<file path="config.mk">
export PLATFORM = asap7
export DESIGN_NAME = ddr_cmd_executor
export DESIGN_NICKNAME = d
export VERILOG_FILES = /design/src/rtl/ddr_cmd_pkg.sv /design/src/rtl/ddr_rd_collector.sv /design/src/rtl/ddr_cmd_executor.sv
export SDC_FILE = /design/constraint.sdc
export NUM_CORES = 1
export LEC_CHECK = 0
export BUFFER_PORTS_ARGS = -buffer_cell BUFx2_ASAP7_75t_R
export CORE_UTILIZATION = 45
export CORNER = BC
export CTS_CLUSTER_DIAMETER = 30
export DETAILED_ROUTE_END_ITERATION = 16
export HOLD_SLACK_MARGIN = 8.0
export PLACE_DENSITY = 0.73
export SYNTH_ARGS = -nofsm -noshare
export SYNTH_HDL_FRONTEND = slang
export SYNTH_SLANG_ARGS = --single-unit
</file>
<file path="constraint.sdc">
# times in ps, capacitances in fF
create_clock -name clk -period 256 [get_ports clk]
set_clock_uncertainty 5 [all_clocks]
set_input_delay 51.2 -clock clk [delete_from_list [all_inputs] [get_ports clk]]
set_output_delay 51.2 -clock clk [all_outputs]
set_load 3 [all_outputs]
</file>
<file path="src/rtl/ddr_cmd_pkg.sv">
// ---------------------------------------------------------------------------
// ddr_cmd_pkg
// Shared definitions for the DDR command path: executor FSM states, DDR
// controller user-interface command codes, command field widths and the
// packed layout of one 178-bit FIFO command entry. Also used by cmd_fifo.
// ---------------------------------------------------------------------------
package ddr_cmd_pkg;

  localparam int ADDR_W  = 27;
  localparam int BURST_W = 6;
  localparam int DATA_W  = 128;
  localparam int MASK_W  = 16;

  localparam logic [2:0] APP_CMD_WR  = 3'b000;
  localparam logic [2:0] APP_CMD_RD  = 3'b001;
  localparam logic       CMD_TYPE_WR = 1'b1;

  typedef enum logic [2:0] {
    ST_IDLE    = 3'd0,
    ST_POP     = 3'd1,
    ST_LATCH   = 3'd2,
    ST_ISSUE   = 3'd3,
    ST_RD_WAIT = 3'd4
  } state_e;

  // One FIFO entry; field order matches the 178-bit FIFO word.
  typedef struct packed {
    logic               cmd_type;
    logic [ADDR_W-1:0]  addr;
    logic [BURST_W-1:0] burst_cnt;
    logic [DATA_W-1:0]  wt_data;
    logic [MASK_W-1:0]  wt_mask;
  } cmd_t;

  // Map the FIFO command type bit onto the controller command code.
  function automatic logic [2:0] app_cmd_of(input logic cmd_type);
    if (cmd_type == CMD_TYPE_WR) begin
      return APP_CMD_WR;
    end else begin
      return APP_CMD_RD;
    end
  endfunction

endpackage

</file>
<file path="src/rtl/ddr_rd_collector.sv">
// ---------------------------------------------------------------------------
// ddr_rd_collector
// Read-return path of the DDR command executor. While active it turns each
// controller read beat into a registered response beat one cycle later,
// counts beats to flag the last one, and aborts the read when no beat
// arrives for RD_TIMEOUT cycles (sticky error).
// Ports:
//   clk_i, rstn_i       clock, async active-low reset
//   start_i             clear beat and timeout counters (read command accepted)
//   active_i            executor is waiting for read beats
//   burst_cnt_i         beats minus 1 of the current read
//   rd_valid_i/data_i   controller read beat
//   rsp_valid_o/data_o/last_o  registered response beat
//   done_o              read finishes this cycle (last beat or timeout)
//   err_o               sticky read-timeout flag
// ---------------------------------------------------------------------------
module ddr_rd_collector
  import ddr_cmd_pkg::*;
#(
  parameter int RD_TIMEOUT = 1024,
  parameter int TO_W       = 10
) (
  input  logic               clk_i,
  input  logic               rstn_i,
  input  logic               start_i,
  input  logic               active_i,
  input  logic [BURST_W-1:0] burst_cnt_i,
  input  logic               rd_valid_i,
  input  logic [DATA_W-1:0]  rd_data_i,
  output logic               rsp_valid_o,
  output logic [DATA_W-1:0]  rsp_data_o,
  output logic               rsp_last_o,
  output logic               done_o,
  output logic               err_o
);

  localparam logic [TO_W-1:0] TO_LIMIT = TO_W'(RD_TIMEOUT - 1);
  localparam logic [TO_W-1:0] TO_ONE   = {{(TO_W-1){1'b0}}, 1'b1};

  logic [6:0]        beat_q,      beat_d;
  logic [TO_W-1:0]   to_q,        to_d;
  logic              rsp_valid_q, rsp_valid_d;
  logic [DATA_W-1:0] rsp_data_q,  rsp_data_d;
  logic              rsp_last_q,  rsp_last_d;
  logic              err_q,       err_d;

  logic beat_s;
  logic last_s;
  logic timeout_s;

  // Beats outside the wait window are ignored, so late data never escapes.
  always_comb begin
    beat_s    = active_i && rd_valid_i;
    last_s    = beat_s && (beat_q == {1'b0, burst_cnt_i});
    timeout_s = active_i && !rd_valid_i && (to_q == TO_LIMIT);
    done_o    = last_s || timeout_s;
  end

  // Next-state for counters, response register and sticky error.
  always_comb begin
    beat_d      = beat_q;
    to_d        = to_q;
    rsp_valid_d = beat_s;
    rsp_last_d  = last_s;
    rsp_data_d  = rsp_data_q;
    err_d       = err_q | timeout_s;
    if (start_i) begin
      beat_d = 7'd0;
      to_d   = {TO_W{1'b0}};
    end else if (beat_s) begin
      beat_d = beat_q + 7'd1;
      to_d   = {TO_W{1'b0}};
    end else if (active_i) begin
      to_d   = to_q + TO_ONE;
    end else begin
      to_d   = to_q;
    end
    if (beat_s) begin
      rsp_data_d = rd_data_i;
    end else begin
      rsp_data_d = rsp_data_q;
    end
  end

  // Collector state registers.
  always_ff @(posedge clk_i or negedge rstn_i) begin
    if (!rstn_i) begin
      beat_q      <= 7'd0;
      to_q        <= {TO_W{1'b0}};
      rsp_valid_q <= 1'b0;
      rsp_data_q  <= {DATA_W{1'b0}};
      rsp_last_q  <= 1'b0;
      err_q       <= 1'b0;
    end else begin
      beat_q      <= beat_d;
      to_q        <= to_d;
      rsp_valid_q <= rsp_valid_d;
      rsp_data_q  <= rsp_data_d;
      rsp_last_q  <= rsp_last_d;
      err_q       <= err_d;
    end
  end

  assign rsp_valid_o = rsp_valid_q;
  assign rsp_data_o  = rsp_data_q;
  assign rsp_last_o  = rsp_last_q;
  assign err_o       = err_q;

endmodule

</file>
<file path="src/rtl/ddr_cmd_executor.sv">
// ---------------------------------------------------------------------------
// ddr_cmd_executor
// Pop-side consumer of the DDR command FIFO in the controller user clock
// domain. Pops one command, latches it, issues it on the controller user
// interface (command channel plus one write beat) and, for reads, streams
// the returned beats out as responses. One command in flight at a time.
// Ports:
//   clk, rstn               user clock, async active-low reset
//   init_calib_complete     gates starting a new command
//   io_pop_*                FIFO read request and registered FIFO output
//   app_cmd_*, app_addr, app_burst_number   controller command channel
//   app_wdf_*               controller write-data channel
//   app_rd_data_valid/data  controller read return
//   io_rsp_*                response stream (always accepted)
//   busy                    FSM not idle
//   err_rd_timeout          sticky read timeout
// ---------------------------------------------------------------------------
module ddr_cmd_executor
  import ddr_cmd_pkg::*;
#(
  parameter int RD_TIMEOUT = 1024,
  parameter int TO_W       = 10
) (
  input  logic               clk,
  input  logic               rstn,
  input  logic               init_calib_complete,
  output logic               io_pop_valid,
  input  logic               io_pop_ready,
  input  logic               io_pop_cmd_type,
  input  logic [ADDR_W-1:0]  io_pop_addr,
  input  logic [BURST_W-1:0] io_pop_burst_cnt,
  input  logic [DATA_W-1:0]  io_pop_wt_data,
  input  logic [MASK_W-1:0]  io_pop_wt_mask,
  output logic               app_cmd_en,
  output logic [2:0]         app_cmd,
  output logic [ADDR_W-1:0]  app_addr,
  output logic [BURST_W-1:0] app_burst_number,
  input  logic               app_cmd_rdy,
  output logic               app_wdf_wren,
  output logic [DATA_W-1:0]  app_wdf_data,
  output logic [MASK_W-1:0]  app_wdf_mask,
  output logic               app_wdf_end,
  input  logic               app_wdf_rdy,
  input  logic               app_rd_data_valid,
  input  logic [DATA_W-1:0]  app_rd_data,
  output logic               io_rsp_valid,
  output logic [DATA_W-1:0]  io_rsp_data,
  output logic               io_rsp_last,
  output logic               busy,
  output logic               err_rd_timeout
);

  state_e             state_q,     state_d;
  cmd_t               cmd_q,       cmd_d;
  logic               pop_valid_q, pop_valid_d;
  logic               cmd_en_q,    cmd_en_d;
  logic               wren_q,      wren_d;
  logic [2:0]         app_cmd_q,   app_cmd_d;
  logic [BURST_W-1:0] burst_num_q, burst_num_d;
  logic               busy_q;

  logic rd_start_s;
  logic rd_done_s;
  logic rd_active_s;

  assign rd_active_s = (state_q == ST_RD_WAIT);

  // Next-state and registered-output decisions of the command FSM.
  always_comb begin
    state_d     = state_q;
    cmd_d       = cmd_q;
    pop_valid_d = 1'b0;
    cmd_en_d    = cmd_en_q;
    wren_d      = wren_q;
    app_cmd_d   = app_cmd_q;
    burst_num_d = burst_num_q;
    rd_start_s  = 1'b0;
    case (state_q)
      ST_IDLE: begin
        // Calibration only gates starting; a command in progress runs on.
        if (init_calib_complete && io_pop_ready) begin
          state_d     = ST_POP;
          pop_valid_d = 1'b1;
        end else begin
          state_d     = ST_IDLE;
        end
      end
      ST_POP: begin
        state_d = ST_LATCH;
      end
      ST_LATCH: begin
        // FIFO Q is valid now; load it and raise both channels for ISSUE.
        cmd_d.cmd_type  = io_pop_cmd_type;
        cmd_d.addr      = io_pop_addr;
        cmd_d.burst_cnt = io_pop_burst_cnt;
        cmd_d.wt_data   = io_pop_wt_data;
        cmd_d.wt_mask   = io_pop_wt_mask;
        app_cmd_d       = app_cmd_of(io_pop_cmd_type);
        if (io_pop_cmd_type == CMD_TYPE_WR) begin
          burst_num_d = {BURST_W{1'b0}};
          wren_d      = 1'b1;
        end else begin
          burst_num_d = io_pop_burst_cnt;
          wren_d      = 1'b0;
        end
        cmd_en_d = 1'b1;
        state_d  = ST_LATCH == state_q ? ST_ISSUE : ST_IDLE;
      end
      ST_ISSUE: begin
        // Each channel drops the cycle after its own handshake.
        if (cmd_en_q && app_cmd_rdy) begin
          cmd_en_d = 1'b0;
        end else begin
          cmd_en_d = cmd_en_q;
        end
        if (wren_q && app_wdf_rdy) begin
          wren_d = 1'b0;
        end else begin
          wren_d = wren_q;
        end
        if (cmd_q.cmd_type == CMD_TYPE_WR) begin
          if (!cmd_en_d && !wren_d) begin
            state_d = ST_IDLE;
          end else begin
            state_d = ST_ISSUE;
          end
        end else begin
          if (!cmd_en_d) begin
            state_d    = ST_RD_WAIT;
            rd_start_s = 1'b1;
          end else begin
            state_d    = ST_ISSUE;
          end
        end
      end
      ST_RD_WAIT: begin
        if (rd_done_s) begin
          state_d = ST_IDLE;
        end else begin
          state_d = ST_RD_WAIT;
        end
      end
      default: begin
        state_d  = ST_IDLE;
        cmd_en_d = 1'b0;
        wren_d   = 1'b0;
      end
    endcase
  end

  // FSM state, latched command and registered interface outputs.
  always_ff @(posedge clk or negedge rstn) begin
    if (!rstn) begin
      state_q     <= ST_IDLE;
      cmd_q       <= '0;
      pop_valid_q <= 1'b0;
      cmd_en_q    <= 1'b0;
      wren_q      <= 1'b0;
      app_cmd_q   <= 3'b000;
      burst_num_q <= {BURST_W{1'b0}};
      busy_q      <= 1'b0;
    end else begin
      state_q     <= state_d;
      cmd_q       <= cmd_d;
      pop_valid_q <= pop_valid_d;
      cmd_en_q    <= cmd_en_d;
      wren_q      <= wren_d;
      app_cmd_q   <= app_cmd_d;
      burst_num_q <= burst_num_d;
      busy_q      <= (state_d != ST_IDLE);
    end
  end

  ddr_rd_collector #(
    .RD_TIMEOUT (RD_TIMEOUT),
    .TO_W       (TO_W)
  ) u_rd_collector (
    .clk_i       (clk),
    .rstn_i      (rstn),
    .start_i     (rd_start_s),
    .active_i    (rd_active_s),
    .burst_cnt_i (cmd_q.burst_cnt),
    .rd_valid_i  (app_rd_data_valid),
    .rd_data_i   (app_rd_data),
    .rsp_valid_o (io_rsp_valid),
    .rsp_data_o  (io_rsp_data),
    .rsp_last_o  (io_rsp_last),
    .done_o      (rd_done_s),
    .err_o       (err_rd_timeout)
  );

  assign io_pop_valid     = pop_valid_q;
  assign app_cmd_en       = cmd_en_q;
  assign app_cmd          = app_cmd_q;
  assign app_addr         = cmd_q.addr;
  assign app_burst_number = burst_num_q;
  assign app_wdf_wren     = wren_q;
  assign app_wdf_end      = wren_q;
  assign app_wdf_data     = cmd_q.wt_data;
  assign app_wdf_mask     = cmd_q.wt_mask;
  assign busy             = busy_q;

endmodule
</file>
Word level (Yosys, flattened, before mapping)
Cells that the tools add are included.
- register bits: 342
- bits of input ports: 313
- output and inout port bits: 316
- logic and storage cells: 71
- add/subtract/negate cells: 2
- equality and inequality tests: 7
- mux-type cells: 26
- bitwise operators: 1
- reduce and logical (&&, ||, !) cells: 17
- operators by type and width (kind ; count):
    $mux 10 ; 3
    $pmux 3 s5 ; 1
    $mux 7 ; 2
    $mux 1 ; 12
    $add 10x1->10 const B ; 1
    $eq 10x10->1 const B ; 1
    $mux 3 ; 3
    $logic_and 1x1->1 ; 8
    $add 7x1->7 const B ; 1
    $eq 7x6->1 ; 1
    $eq 3x2->1 const B ; 2
    $mux 6 ; 1
    $pmux 1 s3 ; 2
    $reduce_bool 3->1 ; 2
    $mux 2 ; 2
    $eq 2x3->1 const A ; 1
    $eq 3x1->1 const B ; 1
    $eq 3x3->1 const B ; 1
    $logic_not 1->1 ; 3
    $logic_not 3->1 ; 1
    $reduce_or 3->1 ; 1
    $reduce_bool 2->1 ; 1
    $logic_or 1x1->1 ; 1
    $or 1x1->1 ; 1

Depth between registers and ports, before layout
Gate-level depths: netlist of run 1.
- depth in word-level cells: 9
- depth in mapped cells: 9
- depth with buffers taken out: 6

Hierarchy
Synthesis of run 1 repeated with hierarchy kept, for this count alone.
- cells, all modules: 1651
- area total of the unflattened synthesis: 231.370 um^2
- by module, submodules not included (module ; times used ; cells each ; area an instance (um^2) ; sequential area each (um^2)):
    ddr_cmd_executor ; 1 ; 996 ; 136.279 ; 72.783
    ddr_rd_collector ; 1 ; 655 ; 95.091 ; 56.104

Worst setup path after synthesis of run 1
Ideal clock, no wire load.
- path type: register to register
- from: register u_rd_collector.to_q[0]
- to: register u_rd_collector.to_q[9]
- setup time: 14.9 ps
- arrival time: 189.2 ps
- data required time: 236.1 ps
- setup slack: 46.9 ps
- cell stages (with the launch flop): 6
- buffers on the path: 0
- period minus slack after synthesis: 209.1 ps
- path through: DFFASRHQNx1 -> OR5x1 -> OR5x1 -> OR4x1 -> OA21x2 -> NOR2x1
- longest elaborated chain between the ends: 4
- ends and longest elaborated chain (what ; line ; text):
    start, declared ; ddr_rd_collector.sv:41 ; logic [TO_W-1:0] to_q, to_d;
    start signal, assigned ; ddr_rd_collector.sv:89 ; to_q <= {TO_W{1'b0}};
    start signal, assigned ; ddr_rd_collector.sv:96 ; to_q <= to_d;
    $add 10x1->10 ; ddr_rd_collector.sv:74 ; to_d = to_q + TO_ONE;
    $mux 10 ; ddr_rd_collector.sv:73 ; end else if (active_i) begin
    $mux 10 ; ddr_rd_collector.sv:70 ; end else if (beat_s) begin
    $mux 10 ; ddr_rd_collector.sv:67 ; if (start_i) begin
Every way passes these cells. The select of a mux whose other input is x is not followed.
A chain may end at the register's enable or synchronous reset.

Worst setup path in the final report of run 1
- from: register state_q[1]
- to: register u_rd_collector.rsp_data_q[97], in the netlist u_rd_collector.rsp_data_o[97]
- longest elaborated chain between the ends: 2
- ends and longest elaborated chain (what ; line ; text):
    start, declared ; ddr_cmd_executor.sv:53 ; state_e state_q, state_d;
    start signal, assigned ; ddr_cmd_executor.sv:163 ; state_q <= state_d;
    $eq 3x3->1 ; ddr_cmd_executor.sv:66 ; assign rd_active_s = (state_q == ST_RD_WAIT);
    $logic_and 1x1->1 ; ddr_rd_collector.sv:53 ; beat_s = active_i && rd_valid_i;
    end signal, assigned ; ddr_rd_collector.sv:91 ; rsp_data_q <= {DATA_W{1'b0}};
    end signal, assigned ; ddr_rd_collector.sv:98 ; rsp_data_q <= rsp_data_d;
    end, declared ; ddr_rd_collector.sv:43 ; logic [DATA_W-1:0] rsp_data_q, rsp_data_d;
Every way passes these cells.

==> flow_metrics.env, run 1 <==
export IMPL_place_gp_congestion=0.599
export IMPL_route_detailed_drc=0
export IMPL_stdcell_count=2957
export IMPL_clkSlewWorstSetupHoldPaths_ps=25
export IMPL_multiInputGateArea_um2=64.7
export IMPL_synth_ff_type="DFFASRHQNx1"
export IMPL_worstPathRequired_ps=310
export IMPL_critPathMaxFanout=75
export IMPL_worstSkewPairLatency_ps=69
export IMPL_cts_tree="built"
export IMPL_cts_max_level=1
export IMPL_firstDrtPassIters=5
export IMPL_power_uw=10600
export IMPL_first_global_vias=17684
export IMPL_numPortBuffers=626
export IMPL_cts_sinks=340
export IMPL_grt_pass1_wl_mm=9.60
export IMPL_die_x_um=24.4
export IMPL_grt_util_all_layers_pct=12.5
export IMPL_start_util_pct=45.7
export IMPL_power_frac_comb_pct=51.7
export IMPL_fin_nets=3094
export IMPL_fin_tns_setup_ps=0
export IMPL_pwr_share_seq_pct=34.4
export IMPL_period_share_pct=98.3
export IMPL_wl_per_cell_um=2.16
export IMPL_power_switching_uw=4050
export IMPL_hold_viol=0
export IMPL_fillers=2126
export IMPL_ir_drop_mv=14.7
export IMPL_maxCapViolations=0
export IMPL_pwr_share_clk_pct=13.9
export IMPL_min_period_ps=252
export IMPL_slew_headroom_pct=28.9
export IMPL_critPathCaptureType="flop"
export IMPL_vias_per_cell=6.33
export IMPL_tightestPinTransition_ps=227
export IMPL_drtIter0Drc=406
export IMPL_overflow=0
export IMPL_dp_cells=2549
export IMPL_critPathLaunchType="flop"
export IMPL_post_cts_setup_buffers=0
export IMPL_arrival_ps=306
export IMPL_hp_class="in2reg"
export IMPL_ff2ff_setup_slack_ps=4
export IMPL_grt_max_degree=76
export IMPL_rows=82
export IMPL_core_area_um2=495
export IMPL_synthArstFlopShare_pct=100
export IMPL_endpoint="u_rd_collector.rsp_data_o[97]"
export IMPL_dp_hpwl_mm=4.46
export IMPL_power_density_nw_per_um2=34000
export IMPL_synth_top_cells_by_count="DFFASRHQNx1 (340), INVx1 (324), AO21x1 (316), AND2x2 (306), BUFx2 (237)"
export IMPL_drive_gt1_share_pct=50.6
export IMPL_yosys_warnings=1
export IMPL_reg2regPathDepth=4
export IMPL_root_buffer="BUFx8"
export IMPL_die_y_um=24.4
export IMPL_die_area_um2=596
export IMPL_regArea_um2=129
export IMPL_slew_viol_final=0
export IMPL_intPower_uw=6580
export IMPL_crit_type="reg2reg"
export IMPL_ys_top_cells_by_area="DFFASRHQNx1 (57%), AO21x1 (12%), AND2x2 (12%), BUFx2 (7.6%), INVx1 (6.3%)"
export IMPL_clockBufferDepth=3
export IMPL_fin_util_pct=63.2
export IMPL_ys_ff_latch=340
export IMPL_hp_start="io_pop_wt_data[4]"
export IMPL_netlist_instances=1632
export IMPL_wl_mm=6.37
export IMPL_io_pins=629
export IMPL_reg2reg_to="u_rd_collector.rsp_data_o[97]"
export IMPL_yosysUniqueCellTypes=30
export IMPL_syn_area_per_cell_um2=0.139
export IMPL_synth_area_um2=226
export IMPL_vias=18712
export IMPL_p_leak_uw=0.149
export IMPL_fmax_ghz=3.97
export IMPL_synth_top_area_cell="DFFASRHQNx1"
export IMPL_postRouteAntennaNets=0
export IMPL_ys_seq_area_share_pct=57.0
export IMPL_status="finished, final reports clean"
export IMPL_antenna_cells=0
export IMPL_rsz0062_at_grt="false"
export IMPL_yosysMostFrequentCell="DFFASRHQNx1"
export IMPL_setup_viol=0
export IMPL_cts_resized=0
export IMPL_cts_made_buffers=19
export IMPL_cp_startpoint="state_q[1]"
export IMPL_r2r_start="state_q[1]"
export IMPL_syn_to_final_growth_pct=38.3
export IMPL_synth_top_cell_area_share_pct=57.0
export IMPL_swShare_pct=38.1
export IMPL_hold_buffers=371
==> cells in the final DEF (no fill, tap or decap), drive strengths merged <==
master and count:
AND2 306, DFFASRHQN 340, NOR2 7, OR2 7, TIELO 2, NAND2 9, NOR3 1, BUF 1064
AOI211 1, INV 331, OR4 8, OR5 3, OA21 9, AO21 316, AND5 2, OAI21 8
XOR2 3, OR3 5, TIEHI 340, AOI21 5, OA211 3, AND4 1, AND3 17, XNOR2 5
==> worst min path at each step <==
stage | depth (start not counted) | slack [ps] | end
2_1_floorplan | 0 | 29 | app_addr[0]
3_3_place_gp | 1 | 33 | u_rd_collector.err_o
3_5_place_dp | 1 | 32 | u_rd_collector.err_o
4_1_cts | 4 | 8 | app_wdf_data[26]
5_1_grt | 4 | 8 | app_cmd[0]
6_report | 4 | 7 | app_wdf_data[4]
==> layer usage <==
metal	track usage (%)	up-vias	share of wire [%]	wire length [µm]
M7	0	-	0	0
M6	0	0	0.031	2
M5	3.07	2	4.8	303
M4	6.86	304	20	1300
M3	23.9	1954	44	2830
M2	28.2	9764	30	1940
M1	-	6688	-	-
==> power groups by stage <==
stage	Clock (µW)	Sequential, µW	Combinational (µW)
floorplan	0	3660	4240
global placement	0	3690	5250
detailed placement	0	3700	5280
CTS	1490	3660	5440
global route	1540	3700	5700
finish	1480	3660	5500
==> worst max-delay path, cell delays in order, from the launching register on <==
cell	delay (ps)
DFFASRHQNx1	56
NAND2x2	15
OR3x2	37
BUFx6f	21
AO21x1	39
==> metrics by stage <==
step	setup slack [ps]	hold WS (ps)	cell area, µm²
detailed placement	12.1	32.1	278
global placement	13.9	32.7	278
floorplan	46.9	29.3	241
CTS	19.4	8.01	312
global route	8.10	8.22	313
finish	4.38	7.30	313
==> sequential cells by signal (all words and copies together), names as in the netlist, 3 cells and up <==
register / cells
u_rd_collector.to_q: 10
cmd_q: 7
app_burst_number: 6
state_q: 3
app_wdf_data: 128
app_addr: 27
u_rd_collector.rsp_data_o: 128
app_wdf_mask: 16
u_rd_collector.beat_q: 7
==> logic make-up (layout without fill, tap and decap cells) <==
family / after synthesis / count (layout) / share of synthesized area (%)
buffers and inverters: 574 / 1395 / 14.4
and+or+nand+nor: 366 / 366 / 14.5
AOI/OAI and AO/OA: 342 / 342 / 13.5
DFF: 340 / 340 / 57.0
xor gates and xnor gates: 8 / 8 / 0.567
other: 2 / 342 / 0.0387
==> area by class of cell <==
cell class | instances | share of cell area (%)
inverter | 325 | 4.55
tap | 164 | 1.53
multi-input combinational | 716 | 20.7
sequential | 340 | 41.2
clock buffer | 27 | 2.21
timing repair buffer | 1037 | 24.8
tie | 342 | 4.78
clock inverter | 6 | 0.187
(Power assumes the default switching activity.)
==> inputs of run 2 (changes only) <==
--- a/config.mk
+++ b/config.mk
@@ -5,13 +5,13 @@
 export SDC_FILE = /design/constraint.sdc
 export NUM_CORES = 1
 export LEC_CHECK = 0
-export BUFFER_PORTS_ARGS = -buffer_cell BUFx2_ASAP7_75t_R
 export CORE_UTILIZATION = 45
 export CORNER = BC
 export CTS_CLUSTER_DIAMETER = 30
 export DETAILED_ROUTE_END_ITERATION = 16
+export DONT_BUFFER_PORTS = 1
 export HOLD_SLACK_MARGIN = 8.0
-export PLACE_DENSITY = 0.73
+export PLACE_DENSITY = 0.61
 export SYNTH_ARGS = -nofsm -noshare
 export SYNTH_HDL_FRONTEND = slang
 export SYNTH_SLANG_ARGS = --single-unit
==> run 2 against run 1 <==
  * Total power decreased by 1.7%
  * Utilization decreased by 4.1 points
  * Final cell count decreased by 9.6%
  * Sequential power about the same
  * Wire length decreased by 5.0%
  * Final area decreased by 6.5%
  * Sequential cell count unchanged
  * Combinational power decreased by 3.8%
  * Via count decreased by 8.3%
  * Worst setup slack improved by 2.2 ps
  * Clock power about the same
  * Critical path type unchanged
  * Critical endpoint is now app_wdf_mask[11]
  * Largest cell class unchanged
==> flow_metrics.env, run 2 (synthesis gave the netlist of run 1 again) <==
export IMPL_status="finished, final reports clean"
export IMPL_setup_ws_ps=6.60
export IMPL_design_area_um2=292
export IMPL_multiInputGateArea_um2=64.7
export IMPL_rsz0062_at_grt="false"
export IMPL_overflow=0
export IMPL_fin_tns_setup_ps=0
export IMPL_period_share_pct=97.4
export IMPL_final_cell_mix="BUFx2 (724), DFFASRHQNx1 (340), TIEHIx1 (340)"
export IMPL_stdcell_count=2672
export IMPL_cts_made_buffers=19
export IMPL_fmax_ghz=4.01
export IMPL_numPortBuffers=0
export IMPL_p_leak_uw=0.142
export IMPL_hp_class="in2async"
export IMPL_postRouteAntennaNets=0
export IMPL_regArea_um2=129
export IMPL_grt_pass1_wl_mm=8.26
export IMPL_swShare_pct=38.5
export IMPL_post_cts_setup_buffers=0
export IMPL_hold_viol=0
export IMPL_post_place_ws_ps=34.2
export IMPL_clockBufferDepth=3
export IMPL_firstDrtPassIters=4
export IMPL_ir_drop_mv=14.7
export IMPL_first_global_vias=14109
export IMPL_wl_m3_mm=2.68
export IMPL_grt_util_all_layers_pct=11.0
export IMPL_io_pins=629
export IMPL_fillers=2175
export IMPL_route_top_layer_used="M6"
export IMPL_cts_resized=0
export IMPL_final_common_cell="BUFx2"
export IMPL_power_frac_comb_pct=50.6
export IMPL_routed_wl_m4_mm=1.25
export IMPL_die_x_um=24.4
export IMPL_wl_per_cell_um=2.27
export IMPL_min_period_ps=249
export IMPL_cts_tree="built"
export IMPL_pwr_share_seq_pct=35.1
export IMPL_critPathMaxFanout=36
export IMPL_rows=82
export IMPL_intPower_uw=6430
export IMPL_fin_nets=2809
export IMPL_die_y_um=24.4
export IMPL_route_detailed_drc=0
export IMPL_core_area_um2=495
export IMPL_cts_sinks=340
export IMPL_power_switching_uw=4020
export IMPL_dp_cells=1913
export IMPL_syn_to_final_growth_pct=29.3
export IMPL_wl_mm=6.06
export IMPL_drive_gt1_share_pct=44.9
export IMPL_crit_type="reg2reg"
export IMPL_fin_util_pct=59.1
export IMPL_slew_viol_final=0
export IMPL_die_area_um2=596
export IMPL_place_gp_congestion=0.611
export IMPL_slew_headroom_pct=4.49
export IMPL_setup_viol=0
export IMPL_dp_hpwl_mm=4.08
export IMPL_post_dp_cell_area_um2=230
export IMPL_root_buffer="BUFx8"
export IMPL_tightestPinTransition_ps=306
export IMPL_antenna_cells=0
export IMPL_pwr_share_clk_pct=14.3
export IMPL_grt_max_degree=341
export IMPL_start_util_pct=45.7
export IMPL_clkSlewWorstSetupHoldPaths_ps=16
export IMPL_cts_max_level=1
export IMPL_maxCapViolations=0
export IMPL_worstSkewPairLatency_ps=69
export IMPL_arrival_ps=298
export IMPL_worstPathRequired_ps=305
export IMPL_critPathCaptureType="flop"
export IMPL_vias_per_cell=6.42
export IMPL_drtIter0Drc=424
export IMPL_wl_m2_mm=1.78
export IMPL_vias=17162
export IMPL_critPathLaunchType="flop"
export IMPL_power_density_nw_per_um2=35700
export IMPL_hold_buffers=391
-- run 2: cell types whose count changed in the layout (fill, tap and decap cells not counted) --
cell,previous run,this run
INVx3,4,3
BUFx2,1002,724
INVx8,0,1
CKINVDCx6p67,0,2
BUFx24,1,2
INVx11,1,0
BUFx8,8,6
BUFx6f,18,8
CKINVDCx5p33,0,1
BUFx12,1,3
-- run 2: critical path, stage by stage, from the launching register on --
cell         delay (ps)
DFFASRHQNx1          57
INVx1                22
AND3x4               40
BUFx6f               29
AND2x2               22
BUFx2                13
AO21x1               12
BUFx2                14
-- run 2: cell type report --
cell class / count / share of cell area, %
clock inverters: 8 / 0.509
flip-flops and latches: 340 / 44.1
inverters: 325 / 4.87
well taps: 164 / 1.64
clock buffers: 25 / 2.32
multi-input cells: 716 / 22.1
repair buffers: 752 / 19.3
tie cells: 342 / 5.12
-- run 2: path summary, 6_finish.rpt --
kind	slack, ps	cells past startpoint	startpoint	end
worst min-delay path	5	2	rstn	u_rd_collector.rsp_data_o[118]
worst min register to register	33	1	u_rd_collector.err_o	u_rd_collector.err_o
max in group asynchronous	139	2	rstn	app_wdf_data[41]
min in group clk	11	4	app_wdf_rdy	app_wdf_end
worst max-delay path	7	7	state_q[1]	app_wdf_mask[11]
worst max register to register	7	7	state_q[1]	app_wdf_mask[11]
-- run 2: routing by layer --
| metal | vias up | GRT usage [%] |
|---|---|---|
| M1 | 6118 | - |
| M2 | 8875 | 23.3 |
| M3 | 1809 | 19.8 |
| M4 | 358 | 8.07 |
| M5 | 2 | 3.77 |
| M6 | 0 | 0 |
| M7 | - | 0 |
-- run 2: through the flow --
| stage | hold slack [ps] | power, µW |
|---|---|---|
| after floorplan | 29.3 | 7890 |
| after global placement | 32.2 | 7840 |
| after detailed placement | 32.7 | 7880 |
| after CTS | -35.1 | 10100 |
| after global routing | 7.52 | 10800 |
| final | 4.68 | 10500 |
-- run 2: power groups by stage --
stage	clock network [µW]	registers [µW]	logic, µW
4_1_cts	1520	3660	4940
2_1_floorplan	0	3660	4240
3_3_place_gp	0	3690	4150
6_report	1500	3660	5290
3_5_place_dp	0	3700	4180
5_1_grt	1570	3700	5500
